[src/rtl/spi_ram_cmd_ctrl.sv]
// Command sequencer between the SPI slave's parallel side and a single-port RAM.
// Decodes 10-bit command words into address latches, RAM writes and RAM reads.
module spi_ram_cmd_ctrl #(
    parameter int ADDR_W   = 8,
    parameter int DATA_W   = 8,
    parameter int RD_LAT   = 1,
    parameter bit AUTO_INC = 1'b1
) (
    input  logic              clk,
    input  logic              rst_n,
    input  logic              SS_n,
    input  logic [9:0]        rx_data,
    input  logic              rx_valid,
    output logic [7:0]        tx_data,
    output logic              tx_valid,
    output logic              mem_en,
    output logic              mem_we,
    output logic [ADDR_W-1:0] mem_addr,
    output logic [DATA_W-1:0] mem_wdata,
    input  logic [DATA_W-1:0] mem_rdata,
    output logic              busy,
    output logic              cmd_err
);

    typedef enum logic [2:0] {
        IDLE,
        EXEC_WR,
        RD_ISSUE,
        RD_WAIT,
        TX_HOLD
    } state_t;

    localparam logic [1:0] LAT = 2'(RD_LAT);

    state_t              state_q, state_d;
    logic                rx_valid_d_q;
    logic [ADDR_W-1:0]   wr_addr_q, wr_addr_d;
    logic [ADDR_W-1:0]   rd_addr_q, rd_addr_d;
    logic                rd_addr_vld_q, rd_addr_vld_d;
    logic [1:0]          wait_cnt_q, wait_cnt_d;
    logic                ss_seen_q, ss_seen_d;
    logic [DATA_W-1:0]   tx_data_q, tx_data_d;
    logic                tx_valid_q, tx_valid_d;
    logic                mem_en_q, mem_en_d;
    logic                mem_we_q, mem_we_d;
    logic [ADDR_W-1:0]   mem_addr_q, mem_addr_d;
    logic [DATA_W-1:0]   mem_wdata_q, mem_wdata_d;
    logic                cmd_err_q, cmd_err_d;

    logic                accept;
    logic [1:0]          opcode;
    logic [7:0]          payload;
    logic                ss_now;

    // A held-high rx_valid yields a single command: only its rising edge counts.
    assign accept  = rx_valid & ~rx_valid_d_q;
    assign opcode  = rx_data[9:8];
    assign payload = rx_data[7:0];
    assign ss_now  = ss_seen_q | SS_n;

    always_comb begin
        state_d       = state_q;
        wr_addr_d     = wr_addr_q;
        rd_addr_d     = rd_addr_q;
        rd_addr_vld_d = rd_addr_vld_q;
        wait_cnt_d    = wait_cnt_q;
        ss_seen_d     = ss_seen_q;
        tx_data_d     = tx_data_q;
        tx_valid_d    = tx_valid_q;
        mem_en_d      = 1'b0;
        mem_we_d      = 1'b0;
        mem_addr_d    = mem_addr_q;
        mem_wdata_d   = mem_wdata_q;
        cmd_err_d     = 1'b0;

        if (accept && state_q != IDLE) begin
            cmd_err_d = 1'b1;
        end

        case (state_q)
            IDLE: begin
                if (accept) begin
                    case (opcode)
                        2'b00: wr_addr_d = ADDR_W'(payload);
                        2'b01: begin
                            state_d     = EXEC_WR;
                            mem_en_d    = 1'b1;
                            mem_we_d    = 1'b1;
                            mem_addr_d  = wr_addr_q;
                            mem_wdata_d = DATA_W'(payload);
                        end
                        2'b10: begin
                            rd_addr_d     = ADDR_W'(payload);
                            rd_addr_vld_d = 1'b1;
                        end
                        default: begin
                            if (!rd_addr_vld_q) begin
                                cmd_err_d = 1'b1;
                            end else begin
                                state_d    = RD_ISSUE;
                                mem_en_d   = 1'b1;
                                mem_addr_d = rd_addr_q;
                                ss_seen_d  = 1'b0;
                            end
                        end
                    endcase
                end
            end
            EXEC_WR: begin
                state_d = IDLE;
                if (AUTO_INC) wr_addr_d = wr_addr_q + ADDR_W'(1);
            end
            RD_ISSUE: begin
                state_d    = RD_WAIT;
                wait_cnt_d = 2'd1;
                ss_seen_d  = ss_now;
                if (AUTO_INC) rd_addr_d = rd_addr_q + ADDR_W'(1);
            end
            RD_WAIT: begin
                ss_seen_d = ss_now;
                if (wait_cnt_q == LAT) begin
                    tx_data_d = mem_rdata;
                    // A frame that closed during the read still captures, but never presents.
                    if (ss_now) begin
                        state_d = IDLE;
                    end else begin
                        state_d    = TX_HOLD;
                        tx_valid_d = 1'b1;
                    end
                end else begin
                    wait_cnt_d = wait_cnt_q + 2'd1;
                end
            end
            TX_HOLD: begin
                if (SS_n) begin
                    tx_valid_d = 1'b0;
                    state_d    = IDLE;
                end
            end
            default: state_d = IDLE;
        endcase
    end

    always_ff @(posedge clk or negedge rst_n) begin
        if (!rst_n) begin
            state_q       <= IDLE;
            rx_valid_d_q  <= 1'b0;
            wr_addr_q     <= '0;
            rd_addr_q     <= '0;
            rd_addr_vld_q <= 1'b0;
            wait_cnt_q    <= 2'd0;
            ss_seen_q     <= 1'b0;
            tx_data_q     <= '0;
            tx_valid_q    <= 1'b0;
            mem_en_q      <= 1'b0;
            mem_we_q      <= 1'b0;
            mem_addr_q    <= '0;
            mem_wdata_q   <= '0;
            cmd_err_q     <= 1'b0;
        end else begin
            state_q       <= state_d;
            rx_valid_d_q  <= rx_valid;
            wr_addr_q     <= wr_addr_d;
            rd_addr_q     <= rd_addr_d;
            rd_addr_vld_q <= rd_addr_vld_d;
            wait_cnt_q    <= wait_cnt_d;
            ss_seen_q     <= ss_seen_d;
            tx_data_q     <= tx_data_d;
            tx_valid_q    <= tx_valid_d;
            mem_en_q      <= mem_en_d;
            mem_we_q      <= mem_we_d;
            mem_addr_q    <= mem_addr_d;
            mem_wdata_q   <= mem_wdata_d;
            cmd_err_q     <= cmd_err_d;
        end
    end

    assign tx_data   = tx_data_q;
    assign tx_valid  = tx_valid_q;
    assign mem_en    = mem_en_q;
    assign mem_we    = mem_we_q;
    assign mem_addr  = mem_addr_q;
    assign mem_wdata = mem_wdata_q;
    assign busy      = (state_q != IDLE);
    assign cmd_err   = cmd_err_q;

endmodule

[config.mk]
export PLATFORM = ihp-sg13g2
export DESIGN_NAME = spi_ram_cmd_ctrl
export DESIGN_NICKNAME = d
export VERILOG_FILES = /design/src/rtl/spi_ram_cmd_ctrl.sv
export SDC_FILE = /design/constraint.sdc
export NUM_CORES = 1
export LEC_CHECK = 0
export BUFFER_PORTS_ARGS = -buffer_cell sg13g2_buf_2
export CORE_ASPECT_RATIO = 0.5
export CORE_MARGIN = 25
export CORE_UTILIZATION = 50
export DETAILED_ROUTE_END_ITERATION = 6
export PLACE_DENSITY = 0.77
export SYNTH_ARGS = -nofsm -noshare
export SYNTH_HDL_FRONTEND = slang
export SYNTH_SLANG_ARGS = --single-unit
[constraint.sdc]
create_clock -name clk -period 1.6 [get_ports clk]
set_clock_uncertainty 0.05 [all_clocks]
set_input_delay 0.16 -clock clk [delete_from_list [all_inputs] [get_ports clk]]
set_output_delay 0.16 -clock clk [all_outputs]
set_load 0.05 [all_outputs]
==> out/results.txt <==
Status -> complete, no violations
DR WL/cell -> 28.1 um
CTS Sinks -> 52
Syn nets -> 249
Worst vdd ir -> 6.47 mV
Largest net degree at the start of global routing -> 9
Total gr overflow -> 0
CTS tree -> done
Layout cell share with drive strength beyond 1 -> 21.7%
Total power -> 4.87 mW
Tcrit/Tclk final -> 90.7%
Number of max-fanout violations in the final report -> 0
Die Span Y -> 117 um
YS warnings -> 1
CP cell instances -> dlygate4sd3_1 > buf_2 > nand2b_1 > nor3_2 > and3_1 > buf_1 > mux2_1
Netlist cell types -> 31
Launch point of the worst reg-to-reg path -> state_q[1]
H-tree depth -> 3
Hpwl dp -> 6.85 mm
Setup-failing EPs final -> 0
Core ar. -> 0.00854 mm2
Synth area leader -> dfrbpq_1
# resized after CTS -> 0
Dominant cells by area after synthesis -> dfrbpq_1, mux2_1, nand2_1, o21ai_1, nor3_1
TAP cells -> 0
WHS Endpoint -> tx_data[3]
Setup TNS -> 0 ns
Vias -> 1934
# DRC -> 0
Max-slew headroom -> 88.6%
Global-route wire length before repair -> 13.7 mm
# IOs -> 51
CTS clk-pin slew, worst paths -> 0.05 ns
Count leader, synth -> dfrbpq_1
Antenna violations before repair -> 0
Worst min path class -> input pin to register
Post-synthesis instance area -> 0.00446 mm2
Number of max-cap violations -> 0
Vias in the first global route -> 2001
Routability congestion estimate -> 0.542
CTS max path bufs -> 2
CTS buffer count -> 9
Post-Route WL -> 8.53 mm
Seq/Total Area, Yosys -> 57.1%
Die width -> 184 um
Area of the multi-input gates -> 0.00175 mm2
CP Launch Type -> input pin
Syn Area/Cell -> 19.7 um2
GRT Total Usage -> 5.61%
Worst Path Arrival -> 1.51 ns
Number of antenna diodes -> 0
Min cycle time layout -> 1.45 ns
Port-buffer cells -> 50
Slowest cell on the critical path -> dlygate4sd3_1
Full die area -> 0.0214 mm2
Hold slack -> 0.0742 ns
CTS root buffer -> buf_4
Ys flop type -> dfrbpq_1
HP Start -> mem_rdata[3]
Synth cell count leaders -> dfrbpq_1, mux2_1, nand2_1, o21ai_1
Pins Over Slew Limit -> 0
Synth top area share -> 57.1%
PwrDens -> 946 mW/mm2
Register area -> 0.00255 mm2
CP max FO -> 5
WP data required -> 1.66 ns
Unrepaired setup endpoints after global routing -> no
Fillers -> 457
Hold depth -> 2
Area Growth Syn to Fin -> 15.3%
Reg2reg path depth -> 5
Max Clk Rate -> 689 MHz
Vias per inst -> 6.36
Initial Util -> 52.2%
CP Capture Type -> register
Critical path type -> input pin to register
Cell count after synthesis -> 227
Final hold vios -> 0
FF-to-FF End -> mem_addr[3]
R2R Setup Slk -> 0.20 ns
Rows -> 17
Lkg Pwr -> 237 nW
Skew-Pair Late Insertion Delay -> 0.23 ns
Detailed Routing Iterations Pass 1 -> 4
Crit-path max cell delay -> 0.35 ns
Final nets -> 324
Worst slew pin tran -> 0.285 ns
Synth Register Bits -> 52
Antenna-violating nets left -> 0
1st-iter DRT viols -> 175
## logic make-up (layout without fill, tap and decap cells)
| group | Yosys count | after routing | synth area share, % |
|---|---|---|---|
| buf+inv | 20 | 97 | 3.74 |
| mux | 28 | 28 | 11.4 |
| simple gates | 91 | 91 | 19.4 |
| flops | 52 | 52 | 57.1 |
| xor+xnor | 1 | 1 | 0.325 |
| compound gates | 35 | 35 | 8.09 |
## worst max-delay path, delay by kind of cell
kind	cells	cell delay (ns)
and+or+nand+nor	3	0.56
buffers and inverters	3	0.61
muxes	1	0.19
## cell usage in the layout (no fill, tap or decap), types with 6 or more instances in the layout
cell type	Yosys	routed
dfrbpq_1	52	52
a21oi_1	10	10
nand2_1	19	19
nand3_1	8	8
a221oi_1	6	6
buf_1	3	20
nor3_1	13	13
buf_4	1	9
inv_1	12	16
buf_2	2	50
nor2_1	13	13
o21ai_1	14	14
mux2_1	28	28
## through the flow
step	std cells	instance area [um2]	setup WS, ns	util [%]
6_report	304	5150	0.150	60.2
5_1_grt	304	5150	0.0947	60.2
4_1_cts	304	5150	0.159	60.2
3_5_place_dp	289	4960	0.217	58.1
3_3_place_gp	289	4960	0.297	58.1
2_1_floorplan	227	4460	0.544	-
## area by class of cell
| cell class | count | area share (%) |
|---|---|---|
| clock inverter | 4 | 0.423 |
| timing repair buffer | 72 | 12.3 |
| clock buffer | 9 | 2.54 |
| multi-input combinational | 155 | 34.0 |
| inverter | 12 | 1.27 |
| sequential | 52 | 49.5 |
## report_power, final
group	total (mW)	internal, mW	switching, mW
Clock	0.491	0.215	0.276
Combinational	1.65	0.603	1.05
Sequential	2.73	2.48	0.251
## worst max-delay path by stage
| stage | to | start | slack, ns |
|---|---|---|---|
| floorplan | mem_addr[0] | state_q[2] | 0.54 |
| global placement | mem_addr[1] | state_q[1] | 0.30 |
| finish | mem_addr[3] | rx_valid | 0.15 |
| global route | mem_addr[0] | rx_valid | 0.09 |
| CTS | mem_addr[3] | rx_valid | 0.16 |
| detailed placement | mem_addr[3] | state_q[1] | 0.22 |
## metal layers
layer   GRT usage (%)  vias to the layer above  routed length (um)
Metal4              0                        0                 191
Metal2           14.0                      882                4480
Metal1              -                     1008                   -
Metal5              0                        -                   0
Metal3           8.98                       44                3860
## timing repair
item	CTS	global route
setup buffers	0	0
hold buffers	2	0
endpoints found under the hold margin	2	0
endpoints found under the setup margin	0	0
## state kept, by name, summed over array words and instances (netlist names), 2 cells and up
signal	flops
mem_addr	8
wr_addr_q	8
rd_addr_q	8
state_q	3
tx_data	8
mem_wdata	8
wait_cnt_q	2
Power figures use the tool's default switching activity.
